<file path="src/rtl/tlul_reg_host_arb.sv">
// tlul_reg_host_arb: round-robin arbiter letting NumHosts TL-UL hosts share one
// single-outstanding TL-UL register device port.
package tlul_pkg;
  typedef struct packed {
    logic        a_valid;
    logic [2:0]  a_opcode;
    logic [2:0]  a_param;
    logic [1:0]  a_size;
    logic [7:0]  a_source;
    logic [31:0] a_address;
    logic [3:0]  a_mask;
    logic [31:0] a_data;
    logic        d_ready;
  } tl_h2d_t;
  typedef struct packed {
    logic        d_valid;
    logic [2:0]  d_opcode;
    logic [2:0]  d_param;
    logic [1:0]  d_size;
    logic [7:0]  d_source;
    logic        d_sink;
    logic [31:0] d_data;
    logic        d_error;
    logic        a_ready;
  } tl_d2h_t;
endpackage

module tlul_reg_host_arb
  import tlul_pkg::*;
#(
  parameter int NumHosts = 2
) (
  input  logic                clk_i,
  input  logic                rst_i,
  input  tl_h2d_t             tl_h_i [NumHosts],
  output tl_d2h_t             tl_h_o [NumHosts],
  output tl_h2d_t             tl_d_o,
  input  tl_d2h_t             tl_d_i,
  output logic [NumHosts-1:0] gnt_o,
  output logic                busy_o
);
  localparam int HW = (NumHosts > 1) ? $clog2(NumHosts) : 1;
  typedef enum logic [1:0] {IDLE, REQ, RSP} state_e;
  state_e state_q, state_d;
  logic [HW-1:0] prio_q, owner_q, winner, gnt_idx;
  logic any_req, gnt_vld, a_ack, d_ack;
  // search downward so the host closest to prio_q is the last (winning) hit
  always_comb begin
    winner = prio_q;
    any_req = 1'b0;
    for (int k = NumHosts - 1; k >= 0; k--) begin
      if (tl_h_i[(int'(prio_q) + k) % NumHosts].a_valid) begin
        winner = HW'((int'(prio_q) + k) % NumHosts);
        any_req = 1'b1;
      end
    end
  end
  // the owner keeps the grant through REQ and RSP; reset forces the idle view at once
  assign gnt_vld = !rst_i && (state_q != IDLE || any_req);
  assign gnt_idx = (state_q == IDLE) ? winner : owner_q;
  assign gnt_o = gnt_vld ? NumHosts'(1) << gnt_idx : '0;
  assign busy_o = state_q != IDLE;
  always_comb begin
    tl_d_o = gnt_vld ? tl_h_i[gnt_idx] : '0;
    if (state_q == RSP) tl_d_o.a_valid = 1'b0;
  end
  assign a_ack = tl_d_o.a_valid & tl_d_i.a_ready;
  assign d_ack = (state_q == RSP) & tl_d_i.d_valid & tl_h_i[owner_q].d_ready;
  always_comb begin
    state_d = (state_q == IDLE) ? (any_req ? (a_ack ? RSP : REQ) : IDLE) :
              (state_q == REQ)  ? (a_ack ? RSP : (tl_h_i[owner_q].a_valid ? REQ : IDLE)) :
                                  (d_ack ? IDLE : RSP);
  end
  always_ff @(posedge clk_i or posedge rst_i) begin
    if (rst_i) begin
      state_q <= IDLE;
      prio_q  <= '0;
      owner_q <= '0;
    end else begin
      state_q <= state_d;
      if (state_q == IDLE && any_req) owner_q <= winner;
      if (a_ack) prio_q <= HW'((int'(gnt_idx) + 1) % NumHosts);
    end
  end
  always_comb begin
    for (int i = 0; i < NumHosts; i++) begin
      tl_h_o[i] = tl_d_i;
      tl_h_o[i].d_valid = tl_d_i.d_valid & (state_q == RSP) & (owner_q == HW'(i));
      tl_h_o[i].a_ready = tl_d_i.a_ready & gnt_o[i] & (state_q != RSP);
    end
  end
  a_req_stable: assert property (@(posedge clk_i) disable iff (rst_i)
    (state_q == REQ) |-> tl_h_i[owner_q].a_valid);
  d_only_in_rsp: assert property (@(posedge clk_i) disable iff (rst_i)
    tl_d_i.d_valid |-> (state_q == RSP));
endmodule

</file>
<file path="config.mk">
export PLATFORM = asap7
export DESIGN_NAME = tlul_reg_host_arb
export DESIGN_NICKNAME = d
export VERILOG_FILES = /design/src/rtl/tlul_reg_host_arb.sv
export SDC_FILE = /design/constraint.sdc
export NUM_CORES = 1
export LEC_CHECK = 0
export ABC_AREA = 1
export BUFFER_PORTS_ARGS = -buffer_cell BUFx3_ASAP7_75t_R
export CAP_MARGIN = 15
export CORE_AREA = 1.2 1.2 13.1 13.3
export CORNER = BC
export CTS_CLUSTER_DIAMETER = 5
export DETAILED_ROUTE_END_ITERATION = 8
export DIE_AREA = 0 0 14.3 14.5
export PLACE_DENSITY = 0.65
export SLEW_MARGIN = 25
export SYNTH_ARGS = -nofsm -noshare
export SYNTH_HDL_FRONTEND = slang
export SYNTH_SLANG_ARGS = --single-unit
</file>
<file path="constraint.sdc">
# times in ps, capacitances in fF
create_clock -name clk_i -period 225 [get_ports clk_i]
set_input_delay 45 -clock clk_i [delete_from_list [all_inputs] [get_ports clk_i]]
set_output_delay 45 -clock clk_i [all_outputs]
set_load 2 [all_outputs]
</file>
==> results of run 1 <==
## worst register-to-register path, delay by kind of cell, from the launching register on
| family | cells | stage delay, ps |
|---|---|---|
| and+or+nand+nor | 4 | 52 |
| DFF | 1 | 48 |
| buffers and inverters | 3 | 54 |
| AOI/OAI and AO/OA | 2 | 21 |
## report_power, final
part / switching (uW) / internal, uW
clock: 10.4 / 31.5
combinational: 619 / 904
sequential: 13.9 / 46.5
## layer usage
metal  GRT usage [%]  vias up  share of wire, %
M1                 -     1262                 -
M2              13.6     1625                30
M3              11.2      376                35
M4              5.60      260                18
M5              5.47       55                14
M6              1.93        0               2.4
M7                 0        -                 0
## logic make-up (layout without fill, tap and decap cells)
family | Yosys count | after routing | share of synthesized area, %
flops | 4 | 4 | 5.31
simple gates | 26 | 26 | 9.90
buf+inv | 131 | 332 | 37.0
other cells | 1 | 4 | 0.153
compound gates | 102 | 102 | 47.7
## placed cells by master, fill, tap and decap left out
cell         Yosys  layout
INVx2            0       1
NOR2x1           5       5
NOR2x2           1       1
AND4x1           2       2
AND2x2           3       2
BUFx4f           4       2
OAI21x1          5       5
NAND2x2          2       3
AO21x1           3       3
BUFx3            2     291
INVx4            1       1
AO22x2          41      61
AO32x1           1       1
AND3x1           1       1
BUFx12f          5       6
BUFx16f          0       2
BUFx6f           2      16
NAND2x1          7       6
BUFx4            0       3
TIEHIx1          1       4
AO22x1          44      24
INVx1           10       9
BUFx24           0       1
NAND3x1          3       3
DFFASRHQNx1      4       4
AND2x4           1       2
NOR3x1           1       1
AOI21x1          6       6
OA21x2           2       2
## through the flow
| step | util [%] | instance area (sq um) |
|---|---|---|
| finish | 37.5 | 52.6 |
| global route | 37.5 | 52.6 |
| CTS | 34.8 | 48.9 |
| detailed placement | 34.0 | 47.8 |
| global placement | 34.0 | 47.8 |
| floorplan | - | 28.8 |
## flip-flops by register name (all words and copies together), names as in the netlist
register  count
state_q       2
owner_q       1
prio_q        1
## final cells by class
| cell class | count | area [sq um] | area share, % |
|---|---|---|---|
| Inverter | 11 | 0.539 | 1.02 |
| Tie cell | 4 | 0.175 | 0.332 |
| Tap cell | 88 | 2.57 | 4.88 |
| Clock buffer | 3 | 0.306 | 0.582 |
| Sequential cell | 4 | 1.52 | 2.88 |
| Timing Repair Buffer | 318 | 30.7 | 58.3 |
| Multi-Input combinational cell | 128 | 16.9 | 32.0 |
## final timing paths
kind,slack (ps),depth (start not counted),end
min reg2reg,67,4,prio_q
max,-46,9,tl_d_o[43]
min in group clk_i,30,3,state_q[1]
max reg2reg,37,9,state_q[0]
min,25,3,owner_q
max in group asynchronous,186,3,state_q[1]
## timing repair
item | in CTS | in global routing
pin swaps | 12 | 14
gates cloned | 0 | 9
setup endpoints to repair | 90 | 92
gates resized for setup | 15 | 45
setup buffers | 4 | 9
==> metrics.yaml, run 1 <==
status:
  outcome: "complete, but fails checks"
  violations: "negative setup slack"
worst_hold_path:
  worstHoldPathType: "primary input to async pin"
critical_path:
  slowest_stage: "DFFASRHQNx1"
  crit_family: "buffers and inverters"
  crit_fanout: 12
  cp_data_required_time_ps: 180
  cp_data_arrival_time_ps: 226
  crit_type: "flop to output port"
  rr_startpoint: "state_q[0]"
  crit_buf_inv: 4
  crit_start: "state_q[0]"
  path_cells: "BUFx3 -> AOI21x1 -> AOI21x1 -> NAND2x2 -> NOR2x2 -> BUFx6f -> BUFx24 -> AO22x2 -> BUFx3"
  critPathLaunchType: "flop"
  critPathCaptureType: "output port"
  max_stage_delay_ps: 48
yosys:
  synth_seq_area_share_pct: 5.31
  synth_area_sq_um: 28.6
  syn_area_per_cell_sq_um: 0.108
  ys_top_cells_by_area: "BUFx2, AO22x2, AO22x1"
  syn_inst: 264
  yosysTopAreaCellShare_pct: 27.3
  async_flop_share_pct: 100
  yosysMostFrequentCell: "BUFx2"
  ys.flop_type: "DFFASRHQNx1"
  yosysTopAreaCell: "BUFx2"
  ys_ff_latch: 4
  ys_types: 26
  synthTopCellsByCount: "BUFx2, AO22x1, AO22x2"
  yosys_warnings: 1
floorplan:
  fp.dieH_um: 14.5
  rows: 44
  initial_utilization_pct: 20.3
  ios: 419
  die-area_sq_um: 207
  die_w_um: 14.3
  coreArea_sq_um: 140
power:
  ir_worst_vdd_mv: 5.45
  leakage_uw: 0.0350
  p_per_area_mw_per_mm2: 30900
  total_power_uw: 1630
clocking:
  cts.sinks: 4
  cts_buffer_depth: 2
  clock-root-buffer: "BUFx4"
  cts_buffers: 3
  cts_tree: "built"
  clk_latency_ps: 33
  cts.htree.levels: 1
  clkTransAtPathRegs_ps: 8
  cts_hold_buffers: 0
drt:
  wl_m4_um: 265
  drc: 0
  wl_per_cell_um: 2.60
  wl_mm: 1.45
  m3WireLength_um: 512
  via_count: 3578
  dr.first_iter.drc_count: 33
  via_per_inst: 6.44
  drt-m2-wl_um: 433
  first_pass_iters: 2
  antenna_violating_nets_post_route: 0
placement:
  placed_cells: 532
  gp_congestion: 0.655
  dpl.hpwl_mm: 1.20
  dpl_worst_slack_ps: -16.5
  port_buffers: 268
global_routing:
  grt_pass1_wl_mm: 1.95
  grt_use_total_pct: 7.36
  grt_pass1_vias: 3472
  grt_max_degree: 49
  grt_overflow: 0
layout:
  syn_to_final_growth_pct: 84.2
  instances_no_fill: 556
  final_nets: 696
  diodes: 0
  fillCellCount: 653
  drive_gt1_share_pct: 84.2
timing:
  final_max_slew_viol_count: 0
  hold_ws_ps: 25.2
  worst_pin_slew_ps: 38.9
  grt_setup_unrepaired: "yes"
  slew_headroom_pct: 87.8
  min_period_over_period_pct: 121
  skew_ps: 0.633
  clock.fmax_mhz: 3690
  hold_viol: 0
  setup_tns_ps: -3723
  fin_crit_ps: 271
  setup_viol: 90
  setup_ws_ps: -46.3
flow_run:
  cap_violations: 0
Power figures use the tool's default switching activity.
==> inputs of run 2 (changes only) <==
--- a/config.mk
+++ b/config.mk
@@ -5,15 +5,13 @@
 export SDC_FILE = /design/constraint.sdc
 export NUM_CORES = 1
 export LEC_CHECK = 0
-export ABC_AREA = 1
 export BUFFER_PORTS_ARGS = -buffer_cell BUFx3_ASAP7_75t_R
 export CAP_MARGIN = 15
-export CORE_AREA = 1.2 1.2 13.1 13.3
+export CORE_AREA = 1.2 1.2 13.3 13.5
 export CORNER = BC
 export CTS_CLUSTER_DIAMETER = 5
 export DETAILED_ROUTE_END_ITERATION = 8
-export DIE_AREA = 0 0 14.3 14.5
-export PLACE_DENSITY = 0.65
+export DIE_AREA = 0 0 14.5 14.7
 export SLEW_MARGIN = 25
 export SYNTH_ARGS = -nofsm -noshare
 export SYNTH_HDL_FRONTEND = slang
==> run 2 against run 1 <==
The flow still finishes with violations (negative setup slack). Critical path depth decreased by 2. Core utilization decreased by 3.1 points. Maximum frequency increased by 2.4%. Setup slack improved by 6.5 ps. Flip-flop and latch count unchanged. Design area decreased by 4.5%. Largest power group unchanged. Via count decreased by 3.2%. Clock skew decreased by 0.12 ps. Combinational power increased by 3%. Die area increased by 2.8%. Final cell count decreased by 4.3%.
==> metrics.yaml, run 2 <==
status:
  outcome: "complete, but fails checks"
  violations: "negative setup slack"
critical_path:
  critPathLaunchType: "flop"
  max_stage_delay_ps: 43
  crit_fanout: 5
  critPathCaptureType: "output port"
  cp_data_required_time_ps: 180
  crit_type: "flop to output port"
  cp_data_arrival_time_ps: 220
  slowest_stage: "DFFASRHQNx1"
  path_cells: "AND2x4 -> OA21x2 -> AO21x2 -> NOR2x2 -> BUFx6f -> AO32x1 -> BUFx3"
layout:
  instances_no_fill: 532
  drive_gt1_share_pct: 86.2
  top_regs: "state_q (2), owner_q (1), prio_q (1)"
  final_nets: 670
  final_core_util_pct: 34.3
  largest_reg_flops: 2
  layout_common_cells: "BUFx3, AO22x2, AO22x1, BUFx6f, BUFx12f"
  final_common_cell: "BUFx3"
  diodes: 0
  regMostFlops: "state_q"
  syn_to_final_growth_pct: 90.7
clocking:
  cts_buffer_depth: 2
  clkTransAtPathRegs_ps: 7
  cts.sinks: 4
  cts_hold_buffers: 0
  cts_tree: "built"
  clock-root-buffer: "BUFx4"
  clk_latency_ps: 33
  cts.htree.levels: 1
  cts_buffers: 3
timing:
  grt_setup_unrepaired: "yes"
  slew_headroom_pct: 89.2
  final_max_slew_viol_count: 0
  setup_tns_ps: -3286
  fin_crit_ps: 265
  setup_viol: 90
  min_period_over_period_pct: 118
  hold_viol: 0
  worst_pin_slew_ps: 34.6
  setup_ws_ps: -39.8
  clock.fmax_mhz: 3780
  skew_ps: 0.515
yosys:
  synth_fa_ha_area_share_pct: 0
  synth-compound-area-share_pct: 48.9
  yosys_warnings: 1
  synth_simple_gate_area_share_pct: 8.02
  syn_inst: 250
  ys_types: 28
  yosysTopAreaCellShare_pct: 32.4
  synth_area_sq_um: 26.4
  ys_ff_latch: 4
  yosysTopAreaCell: "AO22x1"
  syn_area_per_cell_sq_um: 0.105
  synthTopCellsByCount: "BUFx2, AO22x1, AO22x2"
  async_flop_share_pct: 100
  synth_seq_area_share_pct: 5.75
  synth_comb_area_leader: "compound AO/OA/AOI/OAI gates"
  ys.flop_type: "DFFASRHQNx1"
  yosysMostFrequentCell: "BUFx2"
  ys_top_cells_by_area: "AO22x1, BUFx2, AO22x2"
  synthXorXnorAreaFrac_pct: 0
global_routing:
  grt_use_total_pct: 7.19
  grt_pass1_vias: 3494
  grt_pass1_wl_mm: 1.92
  grt_max_degree: 48
  grt_overflow: 0
power:
  leakage_uw: 0.0335
  ir_worst_vdd_mv: 7.22
  total_power_uw: 1660
  p_per_area_mw_per_mm2: 33000
floorplan:
  coreArea_sq_um: 146
  initial_utilization_pct: 18.0
  die-area_sq_um: 213
  fp.dieH_um: 14.7
  ios: 419
  rows: 45
  die_w_um: 14.5
drt:
  wl_per_cell_um: 2.82
  wl_mm: 1.50
  via_count: 3462
  first_pass_iters: 4
  antenna_violating_nets_post_route: 0
  drc: 0
  via_per_inst: 6.51
  dr.first_iter.drc_count: 19
placement:
  port_buffers: 268
  dpl.hpwl_mm: 1.16
  placed_cells: 507
  gp_congestion: 0.624
flow_run:
  cap_violations: 0
worst_hold_path:
  worstHoldPathType: "primary input to async pin"
## run 2: per-stage QoR
| stage | worst slack [ps] | area (sq um) | hold slack, ps |
|---|---|---|---|
| detailed placement | -12.6 | 44.7 | 54.4 |
| global route | -46.3 | 50.3 | 17.5 |
| floorplan | 0.939 | 26.5 | 42.7 |
| global placement | -10.3 | 44.7 | 54.2 |
| CTS | -37.3 | 47.5 | 16.5 |
| finish | -39.8 | 50.3 | 16.7 |
## run 2: cell families after synthesis
kind of cell	count (synthesis)
buffers and inverters	127
AO/OA/AOI/OAI	98
AND/OR/NAND/NOR	20
flip-flops	4
other	1
## run 2: cell type report
cell class                 instances  area (sq um)
inverter                           8         0.408
fill                             688          96.1
timing repair buffer             304          29.4
tie                                4         0.175
multi-input combinational        119          15.8
tap                               90          2.62
sequential                         4          1.52
clock buffer                       3         0.306
## run 2: power by group
| part | internal [uW] | switching, uW | total (uW) |
|---|---|---|---|
| clock network | 31.5 | 10.2 | 41.7 |
| registers | 44.7 | 11.0 | 55.7 |
| logic | 930 | 633 | 1560 |
| total | 1010 | 654 | 1660 |
## run 2: worst paths after layout
path	to	cells after the start	start	slack, ps
max	tl_d_o[85]	7	state_q[1]	-40
min	prio_q	2	rst_i	17
max reg2reg	state_q[1]	7	state_q[1]	39
min reg2reg	owner_q	2	prio_q	57
max in group asynchronous	state_q[0]	2	rst_i	199
min in group clk_i	prio_q	3	tl_h_i[171]	31
## run 2: what timing repair did
action                     in CTS  in global routing
gates cloned                    6                 10
setup endpoints to repair      90                 90
resized for setup              46                 58
setup buffers                   4                  2
pin swaps                      12                  7
## run 2: layer usage
layer | track usage [%] | wire [um]
M7 | 0 | 0
M6 | 1.78 | 32
M5 | 5.93 | 231
M4 | 5.45 | 237
M3 | 11.5 | 556
M2 | 12.3 | 443
## run 2: worst max-delay path: cells and delay by family, from the launching register on
family	cells	cell delay [ps]
AO/OA/AOI/OAI	3	63
buffers and inverters	2	34
AND/OR/NAND/NOR	2	41
flip-flops	1	43
==> inputs of run 3 (changes only) <==
--- a/config.mk
+++ b/config.mk
@@ -12,6 +12,7 @@
 export CTS_CLUSTER_DIAMETER = 5
 export DETAILED_ROUTE_END_ITERATION = 8
 export DIE_AREA = 0 0 14.5 14.7
+export PLACE_DENSITY_LB_ADDON = 0.05
 export SLEW_MARGIN = 25
 export SYNTH_ARGS = -nofsm -noshare
 export SYNTH_HDL_FRONTEND = slang
==> run 3 against run 2 <==
The flow still finishes with violations (negative setup slack). Via count is 6.8% lower. Non-clock buffer count shrank 15. Global-route usage fell by 0.21 points. Sequential power shrank 3%. Setup slack worse by 4.3 ps. Clock-buffer cell count did not move. Flip-flop and latch count unchanged. Largest power group unchanged.
==> metrics.yaml, run 3 (synthesized netlist as in run 2, its figures left out) <==
status:
  outcome: "complete, but fails checks"
  violations: "negative setup slack"
floorplan:
  initial_utilization_pct: 18.0
  ios: 419
  die_w_um: 14.5
  fp.dieH_um: 14.7
  coreArea_sq_um: 146
  rows: 45
  die-area_sq_um: 213
power:
  ir_worst_vdd_mv: 3.73
  p_per_area_mw_per_mm2: 30300
  total_power_uw: 1410
  leakage_uw: 0.0296
timing:
  slew_headroom_pct: 83.9
  setup_viol: 90
  skew_ps: 0.406
  setup_ws_ps: -44.2
  clock.fmax_mhz: 3720
  hold_viol: 0
  worst_pin_slew_ps: 51.5
  min_period_over_period_pct: 120
  fin_crit_ps: 269
  grt_setup_unrepaired: "yes"
  final_max_slew_viol_count: 0
placement:
  port_buffers: 268
  dpl.hpwl_mm: 1.21
  gp_congestion: 0.585
  placed_cells: 510
critical_path:
  max_stage_delay_ps: 43
  cp_data_arrival_time_ps: 224
  critPathCaptureType: "output port"
  path_common_cell: "AND2x4"
  slowest_stage: "DFFASRHQNx1"
  path_cells: "AND2x4 -> INVx5 -> AND2x4 -> AOI21x1 -> NOR2x2 -> BUFx10 -> AO22x2 -> BUFx3"
  cp_data_required_time_ps: 180
  crit_family: "simple AND/OR/NAND/NOR gates"
  crit_type: "flop to output port"
  crit_fanout: 36
  critPathLaunchType: "flop"
  crit_buf_inv: 3
layout:
  syn_to_final_growth_pct: 76.8
  final_nets: 654
  regMostFlops: "state_q"
  layout_common_cells: "BUFx3, AO22x2, AO22x1, INVx1, AND3x1"
  drive_gt1_share_pct: 82.9
  diodes: 0
  fillCellCount: 744
  final_common_cell: "BUFx3"
  largest_reg_flops: 2
  top_regs: "state_q (2), owner_q (1), prio_q (1)"
  instances_no_fill: 516
  final_core_util_pct: 31.9
clocking:
  cts_tree: "built"
  cts.sinks: 4
  clk_latency_ps: 33
  cts_buffer_depth: 2
  cts_hold_buffers: 0
  clock-root-buffer: "BUFx4"
  cts.htree.levels: 1
  cts_buffers: 3
  clkTransAtPathRegs_ps: 7
drt:
  m3WireLength_um: 430
  first_pass_iters: 3
  via_count: 3226
  drc: 0
  wl_per_cell_um: 2.61
  dr.first_iter.drc_count: 78
  antenna_violating_nets_post_route: 0
  via_per_inst: 6.25
  wl_mm: 1.35
  drt-m2-wl_um: 373
  wl_m4_um: 221
global_routing:
  grt_pass1_vias: 3289
  grt_pass1_wl_mm: 1.85
  grt_max_degree: 42
  grt_use_total_pct: 6.98
  grt_overflow: 0
worst_hold_path:
  worstHoldPathType: "primary input to async pin"
flow_run:
  cap_violations: 0
-- run 3: path summary, 6_finish.rpt --
check	from	to	slack, ps	cells past startpoint
max	state_q[1]	tl_d_o[13]	-44	8
max in group asynchronous	rst_i	owner_q	200	2
min	rst_i	state_q[1]	16	2
max reg2reg	state_q[1]	state_q[1]	40	7
min reg2reg	prio_q	prio_q	60	2
min in group clk_i	tl_h_i[85]	owner_q	42	4
-- run 3: through the flow --
stage          TNS [ps]  hold slack, ps  cell area [sq um]  setup slack [ps]
2_1_floorplan         0            42.7               26.5             0.939
3_3_place_gp       -378            55.1               45.0             -7.77
3_5_place_dp       -473            55.0               45.0             -9.82
4_1_cts           -2877            16.4               45.9             -35.8
5_1_grt           -3920            17.2               46.6             -49.9
6_report          -3371            16.2               46.6             -44.2
-- run 3: report_power, final --
| part | internal, uW | total (uW) | switching (uW) | leakage (uW) |
|---|---|---|---|---|
| clock | 31.5 | 41.6 | 10.1 | 0.000228 |
| sequential | 44.7 | 54.2 | 9.51 | 0.000449 |
| combinational | 758 | 1310 | 557 | 0.0289 |
-- run 3: final cells by class --
class                           count  area (sq um)  share of cell area, %
Tap cell                           90          2.62                   5.63
Tie cell                            4         0.175                  0.375
Timing Repair Buffer              289          26.1                   56.0
Inverter                            8         0.408                  0.876
Multi-Input combinational cell    118          15.5                   33.2
Clock buffer                        3         0.306                  0.657
Sequential cell                     4          1.52                   3.25
-- run 3: worst register-to-register path, stage by stage, from the launching register on --
cell	delay [ps]
DFFASRHQNx1	43
BUFx3	15
BUFx3	13
INVx1	12
NAND2x1	19
AND3x1	30
AND4x1	25
OR3x1	13
-- run 3: timing repair --
item | CTS | global route
endpoints found under the setup margin | 90 | 90
setup buffers | 2 | 1
gates resized for setup | 8 | 35
pin swaps | 1 | 32
-- run 3: per-layer routing --
metal,track usage [%],part of all wire (%),up-vias
M7,0,0,-
M2,11.1,28,1393
M5,8.29,23,40
M4,5.21,16,297
M3,10.6,32,317
M1,-,-,1175
M6,0.743,0.97,4
